<file path="src/rtl/mod_n_digit_counter.sv">
// Cascaded mod-MODULUS digit counter with +1/+2/-1 steps, range-checked parallel load,
// and registered overflow/underflow and load-error pulses.
module mod_n_digit_counter #(
  parameter int unsigned MODULUS = 10,
  parameter int unsigned WIDTH   = 4,
  parameter int unsigned DIGITS  = 2
) (
  input  logic                      clk_i,
  input  logic                      rst_ni,
  input  logic                      en_i,
  input  logic [1:0]                mode_i,
  input  logic                      load_i,
  input  logic [DIGITS*WIDTH-1:0]   load_value_i,
  output logic [DIGITS*WIDTH-1:0]   count_o,
  output logic                      wrap_o,
  output logic                      load_err_o
);

  if (MODULUS < 2 || MODULUS > 16 || DIGITS < 1 || DIGITS > 8 ||
      (64'(1) << WIDTH) < 64'(MODULUS)) begin : gen_bad_params
    $error("mod_n_digit_counter: illegal MODULUS/WIDTH/DIGITS combination");
  end

  localparam logic [WIDTH:0]   ModW     = (WIDTH+1)'(MODULUS);
  localparam logic [WIDTH-1:0] MaxDigit = WIDTH'(MODULUS - 1);

  typedef enum logic [1:0] {
    ModeHold = 2'b00,
    ModeInc1 = 2'b01,
    ModeInc2 = 2'b10,
    ModeDec  = 2'b11
  } mode_e;

  mode_e mode;
  assign mode = mode_e'(mode_i);

  logic [DIGITS*WIDTH-1:0] count_q, count_d;
  logic                    wrap_q, wrap_d;
  logic                    load_err_q, load_err_d;
  logic [WIDTH-1:0]        digit;
  logic [WIDTH:0]          sum;
  logic [WIDTH:0]          ripple;

  always_comb begin
    count_d    = count_q;
    wrap_d     = 1'b0;
    load_err_d = 1'b0;
    digit      = '0;
    sum        = '0;
    ripple     = '0;
    if (load_i) begin
      for (int k = 0; k < DIGITS; k++) begin
        digit = load_value_i[k*WIDTH +: WIDTH];
        if ({1'b0, digit} < ModW) begin
          count_d[k*WIDTH +: WIDTH] = digit;
        end else begin
          count_d[k*WIDTH +: WIDTH] = '0;
          load_err_d                = 1'b1;
        end
      end
    end else if (en_i && mode != ModeHold) begin
      // Digit 0 receives the step itself; every higher digit only a 0/1 carry or borrow.
      ripple = (mode == ModeInc2) ? (WIDTH+1)'(2) : (WIDTH+1)'(1);
      for (int k = 0; k < DIGITS; k++) begin
        digit = count_q[k*WIDTH +: WIDTH];
        if (mode == ModeDec) begin
          if (ripple != '0 && digit == '0) begin
            count_d[k*WIDTH +: WIDTH] = MaxDigit;
            ripple                    = (WIDTH+1)'(1);
          end else begin
            count_d[k*WIDTH +: WIDTH] = digit - ripple[WIDTH-1:0];
            ripple                    = '0;
          end
        end else begin
          sum = {1'b0, digit} + ripple;
          if (sum >= ModW) begin
            sum    = sum - ModW;
            ripple = (WIDTH+1)'(1);
          end else begin
            ripple = '0;
          end
          count_d[k*WIDTH +: WIDTH] = sum[WIDTH-1:0];
        end
      end
      wrap_d = ripple[0];
    end
  end

  always_ff @(posedge clk_i or negedge rst_ni) begin
    if (!rst_ni) begin
      count_q    <= '0;
      wrap_q     <= 1'b0;
      load_err_q <= 1'b0;
    end else begin
      count_q    <= count_d;
      wrap_q     <= wrap_d;
      load_err_q <= load_err_d;
    end
  end

  assign count_o    = count_q;
  assign wrap_o     = wrap_q;
  assign load_err_o = load_err_q;

endmodule
</file>
<file path="config.mk">
export PLATFORM = asap7
export DESIGN_NAME = mod_n_digit_counter
export DESIGN_NICKNAME = d
export VERILOG_FILES = /design/src/rtl/mod_n_digit_counter.sv
export SDC_FILE = /design/constraint.sdc
export NUM_CORES = 1
export LEC_CHECK = 0
export BUFFER_PORTS_ARGS = -buffer_cell BUFx4_ASAP7_75t_R
export CAP_MARGIN = 30
export CORE_MARGIN = 1
export CORE_UTILIZATION = 50
export CORNER = TC
export DETAILED_ROUTE_END_ITERATION = 8
export PLACE_DENSITY = 0.71
export RECOVER_POWER = 25
export SYNTH_ARGS = -nofsm -noshare
export SYNTH_HDL_FRONTEND = slang
export SYNTH_SLANG_ARGS = --single-unit
</file>
<file path="constraint.sdc">
# times in ps, capacitances in fF
create_clock -name clk_i -period 437 [get_ports clk_i]
set_clock_uncertainty 15 [all_clocks]
set_input_delay 0 -clock clk_i [delete_from_list [all_inputs] [get_ports clk_i]]
set_output_delay 0 -clock clk_i [all_outputs]
set_load 1 [all_outputs]
</file>
# ---- Word-level counts from Yosys, hierarchy flattened
# Index checks and enable logic that the tools add are counted.
dict set report word_totals {
  register_bits 10
  out_inout_bits 10
}
dict set report classes {
  addsub 6
  order_cmp 4
  eq_ne 2
  n_mux 24
  n_reduce_logical 9
}
# op n
set ops {}
lappend ops {{two-way mux 4 bit} 8}
lappend ops {{two-way mux 8 bit} 2}
lappend ops {{two-way mux 5 bit} 3}
lappend ops {{greater-or-equal comparator 5 x 4 -> 1 bit (second input constant)} 2}
lappend ops {{two-way mux 1 bit} 10}
lappend ops {{nonzero test 5 bit} 2}
lappend ops {{zero test 4 bit} 2}
lappend ops {{< comparator 4 bit (second input constant)} 2}
lappend ops {{subtractor 4 bit (second input constant)} 2}
lappend ops {{adder 4 x 2 -> 5 bit} 1}
lappend ops {{adder 4 x 5 -> 5 bit} 1}
lappend ops {{== test 2 bit (second input constant)} 2}
lappend ops {{nonzero test 2 bit} 2}
lappend ops {{subtractor 4 x 2 -> 4 bit} 1}
lappend ops {{subtractor 4 bit} 1}
lappend ops {{logical AND 1 bit} 3}
lappend ops {{two-way mux 2 bit} 1}

# ---- Logic depth before layout (Yosys ltp)
# Gate-level depths: netlist of the first run.
dict set report logic_depth {
  depth_word 14
  mapped_depth 8
}

# ---- Worst setup path before layout of the first run
# No wires, ideal clock.
dict set report synth_timing {
  path_kind {flip-flop to flip-flop}
  startpoint {register count_q[2] (netlist: count_o[2])}
  endpoint {register count_q[7] (netlist: count_o[7])}
  setup_ps 23.2
  t_arrival_ps 258.4
  required_time_ps 398.8
  slack_ps 140.4
  stages_incl_launch_ff 7
  n_path_buf 0
  cell_sequence {DFFASRHQNx1 INVx2 OR5x2 AND2x2 OA21x2 OA211x2 OAI21x1}
}
dict set report synth_via {
  elab_chain_len 12
}
# item line_no
set synth_lines {}
lappend synth_lines {{start: declaration} 37} ;# logic [DIGITS*WIDTH-1:0] count_q, count_d;
lappend synth_lines {{start signal: assignment} 95} ;# count_q <= count_d;
lappend synth_lines {{adder 4 x 2 -> 5 bit / zero test 4 bit (equally long branches)} {75, 67}}
lappend synth_lines {{greater-or-equal comparator 5 x 4 -> 1 bit / logical AND 1 bit (equally long branches)} {76, 67}}
lappend synth_lines {{two-way mux 1 bit (on tied branches)} {76, 67}}
lappend synth_lines {{two-way mux 5 bit *} 66} ;# if (mode == ModeDec) begin
lappend synth_lines {{two-way mux 5 bit *} 61} ;# end else if (en_i && mode != ModeHold) begin
lappend synth_lines {{two-way mux 5 bit *} 51} ;# if (load_i) begin
lappend synth_lines {{adder 4 x 5 -> 5 bit / nonzero test 5 bit (equally long branches)} {75, 67}}
lappend synth_lines {{subtractor 4 bit, or another cell as far along} 77} ;# sum = sum - ModW;
lappend synth_lines {{two-way mux 4 bit (on tied branches)} {76, 67}}
lappend synth_lines {{two-way mux 4 bit *} 66}
lappend synth_lines {{two-way mux 8 bit *} 61}
lappend synth_lines {{two-way mux 8 bit *} 51}
# Mark *: on every way between the ends. The rest lies on a longest branch, timed or not. The select of a mux whose other input is x is not followed.
# A chain may end at the register's enable or synchronous reset.

# ---- Final worst setup path of the first run
dict set report layout_timing {
  startpoint {register count_q[0] (netlist: count_o[0])}
  endpoint {register count_q[7] (netlist: count_o[7])}
}
# The elaborated chain is that of the path after synthesis.

==> results by group, run 1 <==
Outcome
  • Status: completed

Floorplan
  • Die width: 7.80 microns
  • DIE HEIGHT: 7.80 microns
  • Die footprint: 60.8 sq um
  • Row count: 21
  • I/O Pins: 24
  • Initial Util: 51.8%
  • Core Area: 32.5 sq um

Clock tree
  • Clock Latency Late Sink: 39 ps
  • CTS Root Cell: BUFx2
  • TritonCTS Sinks: 10
  • Clock tree buffer depth: 2
  • Gates resized, CTS repair: 0
  • Worst-path clk slew: 18 ps
  • CTS H-Tree Depth: 1
  • Postcts setup bufs: 0
  • CTS tree: built
  • Num CTS Buffers: 3

Power and ir drop
  • Pwr dens: 4570 mW/mm^2
  • VDD IR-drop max: 2.64 mV
  • P_leak: 16.9 nW

Flow run
  • Number of max-cap violations: 0

Timing
  • Max Slew Vio Count: 0
  • Setup TNS Final: 0 ps
  • Slew HR: 66.8%
  • Final hold viol count: 0
  • Achievable Freq: 2980 MHz
  • Finish-stage setup viols: 0
  • Tmin final: 336 ps
  • Fin crit share: 76.8%
  • Worst setup margin: 101 ps
  • Least-Margin Pin Slew: 106 ps
  • RSZ-0062 raised after global routing: no

Detailed routing
  • Wire per inst: 1.67 microns
  • # DRC: 0
  • Pre-antenna DRT Iters: 3
  • Post-route ant nets: 0
  • DR iter-0 viols: 31
  • Drt total wl: 392 microns
  • Via Count: 1575
  • Vias per cell: 6.70

Worst setup path
  • Critical path buffers and inverters: 2
  • Critical Path Fanout Max: 7
  • Crit-path cells: INVx4, OR5x2, AND2x2, OA21x2, OA211x2, OAI21x1, BUFx2
  • CP max stage delay: 89 ps
  • Kind of end point of the critical path: flip-flop
  • Crit path kind: reg2reg
  • Family with the most delay on the worst path: simple AND/OR/NAND/NOR gates
  • WP data arrival: 342 ps
  • Worst path slowest cell: DFFASRHQNx1
  • Startpoint Class: flip-flop
  • Crit path required time: 444 ps

GRT
  • Largest net degree at the start of global routing: 18
  • Total track usage: 8.60%
  • Remaining Overflow, GRT: 0
  • First-pass GRT wire length: 669 microns
  • Vias in the first global route: 1570

Min path
  • Worst hold path type: in2reg

Layout
  • Final Net Count: 209
  • Fill cells: 186
  • Fin cells: 235
  • Share of cells above drive strength 1: 45.1%
  • Layout area overhead: 29.3%
  • N_diodes: 0

Place
  • PortBufs: 23
  • Pre-CTS WS: 120 ps
  • Gpl congestion: 0.488
  • Half-perimeter wire length after placement: 294 microns
  • Placed Instances: 209

Yosys
  • YS warnings: 1
  • #FFs+latches synth: 10
  • Synthesized instance count: 145
  • Syn Std Cell Area: 16.8 sq um
  • Netlist cell types: 35
  • Syn avg cell area: 0.116 sq um
  • Post-synthesis sequential area ratio: 22.5%
==> stage by stage <==
step,utilization [%],instance area (sq um),hold slack (ps),total power [W]
after floorplan,-,17.2,-36.2,0.0000693
after global placement,61.2,19.9,-11.7,0.0000795
after detailed placement,61.2,19.9,-11.7,0.0000799
after CTS,67.0,21.8,0.657,0.0000994
after global routing,67.0,21.8,1.45,0.000103
final,67.0,21.8,1.78,0.0000994
==> worst paths after layout <==
check / start / end / slack [ps] / depth (start not counted)
max: count_o[0] / count_o[7] / 101 / 7
min: load_value_i[1] / load_err_o / 2 / 4
max reg2reg: count_o[0] / count_o[7] / 101 / 7
min reg2reg: count_o[2] / count_o[3] / 102 / 3
max in group asynchronous: rst_ni / count_o[4] / 379 / 5
min in group asynchronous: rst_ni / count_o[0] / 10 / 5
==> placed cells by master (no fill, tap or decap), drive strengths merged, types with 2 or more instances in the layout <==
master,synthesis,final
NAND2,9,9
AO32,5,5
INV,17,17
OR3,4,4
AO21,19,19
AND3,5,5
OAI21,7,7
OA21,6,6
OR4,6,6
AND2,11,11
XNOR2,2,2
AND5,4,4
OA211,5,5
AO221,3,3
NOR2,8,8
OAI22,2,2
TIEHI,1,10
BUF,11,50
DFFASRHQN,10,10
OR5,2,2
==> state kept, by name, summed over array words and instances (netlist names) <==
register    count
count_o         8
load_err_o      1
wrap_o          1
==> tightest hold or removal path, delay by kind of cell <==
| family | cells | cell delay [ps] |
|---|---|---|
| buffers and inverters | 1 | 22 |
| and+or+nand+nor | 2 | 25 |
| AOI/OAI and AO/OA | 1 | 24 |
==> area by class of cell <==
class | instances | area (sq um) | area share, %
clock buffer | 3 | 0.219 | 1.01
multi-input combinational | 106 | 11.1 | 51.2
inverter | 17 | 0.831 | 3.82
timing repair buffer | 47 | 4.11 | 18.9
tap | 42 | 1.22 | 5.63
sequential | 10 | 3.79 | 17.4
tie | 10 | 0.437 | 2.01
==> where the power goes <==
| group | internal (W) | total, W | switching, W |
|---|---|---|---|
| Sequential | 0.0000227 | 0.0000294 | 0.00000670 |
| Clock | 0.00000705 | 0.0000154 | 0.00000832 |
| Combinational | 0.0000292 | 0.0000547 | 0.0000255 |
| Total | 0.0000589 | 0.0000994 | 0.0000406 |
==> metal layers <==
layer,global-route usage [%],up-vias,routed length (microns),part of all wire [%]
M1,-,615,-,-
M7,0,-,0,0
M4,2.99,17,40,10
M5,2.74,0,17,4.3
M3,19.8,103,214,55
M6,0,0,0,0
M2,16.1,840,121,31
==> cells in the mapped netlist, drive strengths merged <==
cell       instances  area, sq um
AND4               1        0.102
AO31               1        0.233
XNOR2              2        0.321
AO21              19         1.68
AND2              11        0.962
AO32               5        0.583
OR2                1       0.0875
OAI21              7        0.816
AOI211             1        0.175
AND3               5        0.437
AOI21              1        0.117
INV               17        0.831
AO22               1        0.131
NAND2              9        0.904
OAI22              2        0.292
OR4                6        0.612
OA21               6        0.612
OA211              5        0.583
NOR2               8        0.700
AND5               4        0.467
TIEHI              1       0.0437
MAJ                1        0.131
OA33               1        0.146
OR3                4        0.350
BUF               11         1.02
AO221              3        0.452
OR5                2        0.248
DFFASRHQN         10         3.79
==> what timing repair did <==
item / 4_1_cts / 5_1_grt
hold endpoints to repair: 19 / 0
hold buffers: 23 / 0
endpoints found under the setup margin: 0 / 0
==> kinds of logic (layout without fill, tap and decap cells) <==
logic type	Yosys count	in the layout	synth area share (%)
AO/OA/AOI/OAI	52	52	34.6
XOR/XNOR	2	2	1.91
adder cells (fa/ha/maj)	1	1	0.780
buffers and inverters	28	67	11.0
flip-flops	10	10	22.5
other	1	10	0.260
AND/OR/NAND/NOR	51	51	28.9
Note: power is estimated with default switching activity, not from simulation.
==> run 2, diff against run 1 <==
Clock period 437 ps to 331 ps, I/O delays scaled along.
==> results by group, run 2 (synthesis gave the netlist of run 1 again) <==
Timing
  • Finish-stage setup viols: 0 (unchanged)
  • Tmin final: 310 ps (-25.1 ps)
  • Slew HR: 71.7% (+5.0 points)
  • Least-Margin Pin Slew: 90.4 ps (-16.0 ps)
  • Fin crit share: 93.8% (+17 points)
  • Final hold viol count: 0 (unchanged)
  • Max Slew Vio Count: 0 (unchanged)
  • Achievable Freq: 3220 MHz (+8.1%)
  • Setup TNS Final: 0 ps (unchanged)
  • RSZ-0062 raised after global routing: no

Power and ir drop
  • VDD IR-drop max: 2.94 mV (+11%)
  • Power consumption: 0.000136 W (+37%)
  • Pwr dens: 6060 mW/mm^2 (+33%)
  • P_leak: 17.9 nW (+5.9%)

Layout
  • Layout area overhead: 33.7%
  • Fill cells: 186 (unchanged)
  • Max FFs per register: 8 (unchanged)
  • Commonest cells after routing, fill and taps aside: BUFx2 (29), BUFx4 (23), AO21x1 (18), INVx1 (13), AND2x2 (11)
  • N_diodes: 0 (unchanged)
  • Leading cell type in the layout, fill and taps excluded: BUFx2
  • Final Net Count: 218 (+4.3%)
  • Share of cells above drive strength 1: 47.5% (+2.4 points)

Worst setup path
  • Crit path required time: 339 ps (-105 ps)
  • Family with the most delay on the worst path: simple AND/OR/NAND/NOR gates
  • Most used cell, CP: AND3x1
  • WP data arrival: 318 ps (-24 ps)
  • Critical Path Fanout Max: 6 (-1)
  • Worst reg2reg setup slack: 21 ps (-81 ps)
  • Worst r2r path cells: 8 (+1)
  • Kind of end point of the critical path: flip-flop
  • Crit-path cells: BUFx3, AND3x1, AND3x1, AND3x1, OAI21x1, OA211x2, OAI21x1, BUFx2
  • Worst path slowest cell: DFFASRHQNx1
  • Startpoint Class: flip-flop
  • Critical path buffers and inverters: 2 (unchanged)
  • Crit path kind: reg2reg
  • R2R Path Start: count_o[0]
  • CP max stage delay: 70 ps (-19 ps)
  • Reg2reg end: count_o[7]

Clock tree
  • Worst-path clk slew: 18 ps (about the same)
  • CTS Root Cell: BUFx2
  • Gates resized, CTS repair: 0 (unchanged)
  • Num CTS Buffers: 3 (unchanged)
  • Clock tree buffer depth: 2 (unchanged)
  • CTS tree: built
  • Clock Latency Late Sink: 39 ps (about the same)
  • TritonCTS Sinks: 10 (unchanged)
  • CTS H-Tree Depth: 1 (unchanged)

Min path
  • Hold Path Sink: count_o[3]
  • Hold path cells: 4 (unchanged)
  • Worst hold path type: in2reg
  • Hold Crit Start: load_value_i[1]

GRT
  • Remaining Overflow, GRT: 0 (unchanged)
  • Largest net degree at the start of global routing: 18 (unchanged)
  • Total track usage: 8.64% (+0.036 points)
  • First-pass GRT wire length: 664 microns (-0.75%)
  • Vias in the first global route: 1534 (-2.3%)

Floorplan
  • Row count: 21 (unchanged)
  • I/O Pins: 24 (unchanged)
  • Initial Util: 51.8% (unchanged)
  • Die width: 7.80 microns (unchanged)
  • Core Area: 32.5 sq um (unchanged)
  • DIE HEIGHT: 7.80 microns (unchanged)
  • Die footprint: 60.8 sq um (unchanged)

Detailed routing
  • M2 WL: 123 microns (+1.7%)
  • Vias per cell: 6.74 (+0.59%)
  • Post-route ant nets: 0 (unchanged)
  • Via Count: 1645 (+4.4%)
  • DR iter-0 viols: 37 (+19%)
  • Drt total wl: 407 microns (+3.8%)
  • # DRC: 0 (unchanged)
  • WL M3: 223 microns (+4.2%)
  • M4 wire length: 42 microns (+5.0%)
  • Pre-antenna DRT Iters: 2 (-1)
  • Wire per inst: 1.67 microns (about the same)

Flow run
  • Number of max-cap violations: 0 (unchanged)

Place
  • Half-perimeter wire length after placement: 299 microns (+1.9%)
  • PortBufs: 23 (unchanged)
  • Gpl congestion: 0.491 (+0.57%)

Outcome
  • Status: completed
run 2: cell types whose count changed in the layout (fill, tap and decap cells not counted), sizes merged:
cell,previous run,this run
BUF,50,59
run 2: per-stage QoR:
stage | cells | cell area (sq um) | hold WS [ps] | setup WS (ps) | utilization, %
6_report | 244 | 22.5 | 5.10 | 20.6 | 69.3
4_1_cts | 244 | 22.5 | 3.22 | 21.5 | 69.3
3_5_place_dp | 215 | 20.4 | -11.5 | 38.3 | 62.8
5_1_grt | 244 | 22.5 | 3.99 | 13.7 | 69.3
2_1_floorplan | 154 | 17.2 | -36.2 | 34.4 | -
3_3_place_gp | 215 | 20.4 | -11.5 | 41.8 | 62.8
run 2: layer usage:
| layer | share of wire, % | GRT usage (%) | up-vias |
|---|---|---|---|
| M7 | 0 | 0 | - |
| M6 | 0 | 0 | 0 |
| M5 | 4.4 | 2.81 | 0 |
| M4 | 10 | 3.06 | 21 |
| M3 | 55 | 20.3 | 121 |
| M2 | 30 | 15.5 | 870 |
| M1 | - | - | 633 |
run 2: what timing repair did:
item / 4_1_cts / 5_1_grt
setup buffers: 0 / 0
hold endpoints to repair: 19 / 0
hold buffers: 26 / 0
run 2: where the power goes:
| group | internal, W | switching, W | total (W) |
|---|---|---|---|
| sequential | 0.0000299 | 0.00000555 | 0.0000354 |
| combinational | 0.0000420 | 0.0000383 | 0.0000804 |
| clock | 0.00000932 | 0.0000112 | 0.0000205 |
run 2: final cells by class:
| class | instances | area [sq um] | share of cell area [%] |
|---|---|---|---|
| well taps | 42 | 1.22 | 5.44 |
| tie cells | 10 | 0.437 | 1.94 |
| inverters | 17 | 0.831 | 3.69 |
| multi-input cells | 106 | 11.1 | 49.5 |
| flip-flops and latches | 10 | 3.79 | 16.9 |
| clock buffers | 3 | 0.219 | 0.972 |
| repair buffers | 56 | 4.86 | 21.6 |
run 2: worst max path at each step:
stage / slack, ps / cells after the start / to / start
after global placement: 42 / 6 / count_o[6] / count_o[2]
after floorplan: 34 / 6 / count_o[7] / count_o[2]
after global routing: 14 / 8 / count_o[7] / count_o[0]
after CTS: 22 / 8 / count_o[7] / count_o[0]
final: 21 / 8 / count_o[7] / count_o[0]
after detailed placement: 38 / 6 / count_o[6] / count_o[2]
run 2: worst register-to-register path, stage delays in order, from the launching register on:
cell and delay [ps]:
DFFASRHQNx1 70, BUFx3 31, AND3x1 35, AND3x1 31, AND3x1 28, OAI21x1 10, OA211x2 42, OAI21x1 13
BUFx2 19
==> run 3, diff against run 2 <==
Settings changed: PLACE_DENSITY 0.71 to 0.74.
Clock period 331 ps to 250 ps, I/O delays scaled along.
==> results by group, run 3 (synthesis gave the netlist of run 1 again) <==
Clock tree
  • Clock tree buffer depth: 2 (unchanged)
  • Num CTS Buffers: 3 (unchanged)
  • CTS Root Cell: BUFx2
  • TritonCTS Sinks: 10 (unchanged)
  • CTS H-Tree Depth: 1 (unchanged)
  • Worst-path clk slew: 18 ps (about the same)
  • CTS tree: built
  • Clock Latency Late Sink: 39 ps (about the same)

GRT
  • Vias in the first global route: 1662 (+8.3%)
  • Largest net degree at the start of global routing: 17 (-1)
  • Remaining Overflow, GRT: 0 (unchanged)
  • First-pass GRT wire length: 715 microns (+7.7%)
  • Total track usage: 9.21% (+0.58 points)

Detailed routing
  • Wire per inst: 1.63 microns (-2.5%)
  • Pre-antenna DRT Iters: 2 (unchanged)
  • WL M3: 230 microns (+3.1%)
  • Via Count: 1697 (+3.2%)
  • M2 WL: 134 microns (+8.9%)
  • Highest Signal Layer: M5
  • DR iter-0 viols: 57 (+54%)
  • Drt total wl: 423 microns (+3.9%)
  • M4 wire length: 50 microns (+19%)
  • Vias per cell: 6.53 (-3.2%)
  • # DRC: 0 (unchanged)
  • Post-route ant nets: 0 (unchanged)

Worst setup path
  • Worst reg2reg setup slack: -33 ps (-54 ps)
  • Critical Path Fanout Max: 5 (-1)
  • Crit path kind: reg2reg
  • Reg2reg end: count_o[6]
  • WP data arrival: 290 ps (-28 ps)
  • Kind of end point of the critical path: flip-flop
  • Startpoint Class: flip-flop
  • CP startpoint: count_o[1]
  • Crit path required time: 257 ps (-82 ps)
  • Worst r2r path cells: 6 (-2)
  • R2R Path Start: count_o[1]

Flow run
  • Number of max-cap violations: 0 (unchanged)

Floorplan
  • DIE HEIGHT: 7.80 microns (unchanged)
  • Die width: 7.80 microns (unchanged)
  • Core Area: 32.5 sq um (unchanged)
  • I/O Pins: 24 (unchanged)
  • Initial Util: 51.8% (unchanged)
  • Die footprint: 60.8 sq um (unchanged)
  • Row count: 21 (unchanged)

Outcome
  • Status: finished, violations left
  • Failing checks: setup timing

Layout
  • Final Net Count: 234 (+7.3%)
  • Final Instance Area: 24.1 sq um (+7.2%)
  • Layout area overhead: 43.3%
  • Max FFs per register: 8 (unchanged)
  • Fin cells: 260 (+6.6%)
  • N_diodes: 0 (unchanged)
  • Share of cells above drive strength 1: 51.4% (+3.9 points)
  • Commonest cells after routing, fill and taps aside: BUFx2 (26), BUFx4 (23), BUFx3 (23), AO21x1 (18), INVx1 (13)
  • Leading cell type in the layout, fill and taps excluded: BUFx2

Timing
  • Achievable Freq: 3530 MHz (+9.7%)
  • Tmin final: 283 ps (-27.4 ps)
  • Hold slack: 1.57 ps (-3.52 ps)
  • Least-Margin Pin Slew: 70.9 ps (-19.5 ps)
  • Worst setup margin: -33.0 ps (-53.6 ps)
  • Max Slew Vio Count: 0 (unchanged)
  • RSZ-0062 raised after global routing: yes
  • Finish-stage setup viols: 8 (+8)
  • Setup TNS Final: -180 ps (-180 ps)
  • Final hold viol count: 0 (unchanged)
  • Fin crit share: 113% (+19 points)
  • Slew HR: 77.8% (+6.1 points)

Min path
  • Hold Crit Start: load_value_i[0]
  • Hold path cells: 5 (+1)
  • Hold Path Sink: count_o[0]
  • Worst hold path type: in2reg

Power and ir drop
  • Power consumption: 0.000194 W (+43%)
  • P_leak: 20.5 nW (+15%)
  • VDD IR-drop max: 4.84 mV (+65%)
  • Pwr dens: 8060 mW/mm^2 (+33%)

Place
  • Half-perimeter wire length after placement: 304 microns (+1.5%)
  • Placed Instances: 231 (+7.4%)
  • DP Area: 21.9 sq um (+7.4%)
  • Gpl congestion: 0.486 (-0.96%)
  • PortBufs: 23 (unchanged)
## run 3: final cells by class
type                    instances  area (sq um)
fillers                       177          8.34
multi-input cells             106          11.1
clock buffers                   3         0.219
inverters                      17         0.831
well taps                      42          1.22
flip-flops and latches         10          3.79
tie cells                      10         0.437
repair buffers                 72          6.47
## run 3: metrics by stage
step,utilization (%),setup WS (ps)
4_1_cts,74.0,-31.9
5_1_grt,74.3,-39.3
6_report,74.3,-33.0
3_3_place_gp,67.5,-33.7
3_5_place_dp,67.5,-35.6
2_1_floorplan,-,-46.6
## run 3: worst max-delay path by stage
stage | end | depth (start not counted)
finish | count_o[6] | 6
global route | count_o[6] | 6
CTS | count_o[6] | 6
detailed placement | count_o[7] | 6
global placement | count_o[7] | 6
floorplan | count_o[7] | 6
## run 3: what timing repair did
action | in CTS | in global routing
setup buffers | 2 | 1
hold endpoints to repair | 19 | 0
pin swaps | 9 | 2
hold buffers | 23 | 0
endpoints found under the setup margin | 8 | 8
resized for setup | 2 | 0
## run 3: worst max-delay path, cell delays in order, from the launching register on
cell,delay [ps]
DFFASRHQNx1,69
INVx2,13
OR5x2,64
NAND2x2,23
OR4x1,20
AND5x1,38
AO21x2,22
## run 3: metal layers
layer | global-route usage [%] | vias up
M3 | 21.0 | 120
M5 | 0.937 | 0
M1 | - | 665
M2 | 18.9 | 898
M4 | 3.61 | 14
M6 | 0 | 0
M7 | 0 | -
## run 3: power by group
part	internal, W	switching [W]	total [W]
registers	0.0000395	0.00000497	0.0000445
clock network	0.0000123	0.0000145	0.0000269
logic	0.0000670	0.0000561	0.000123
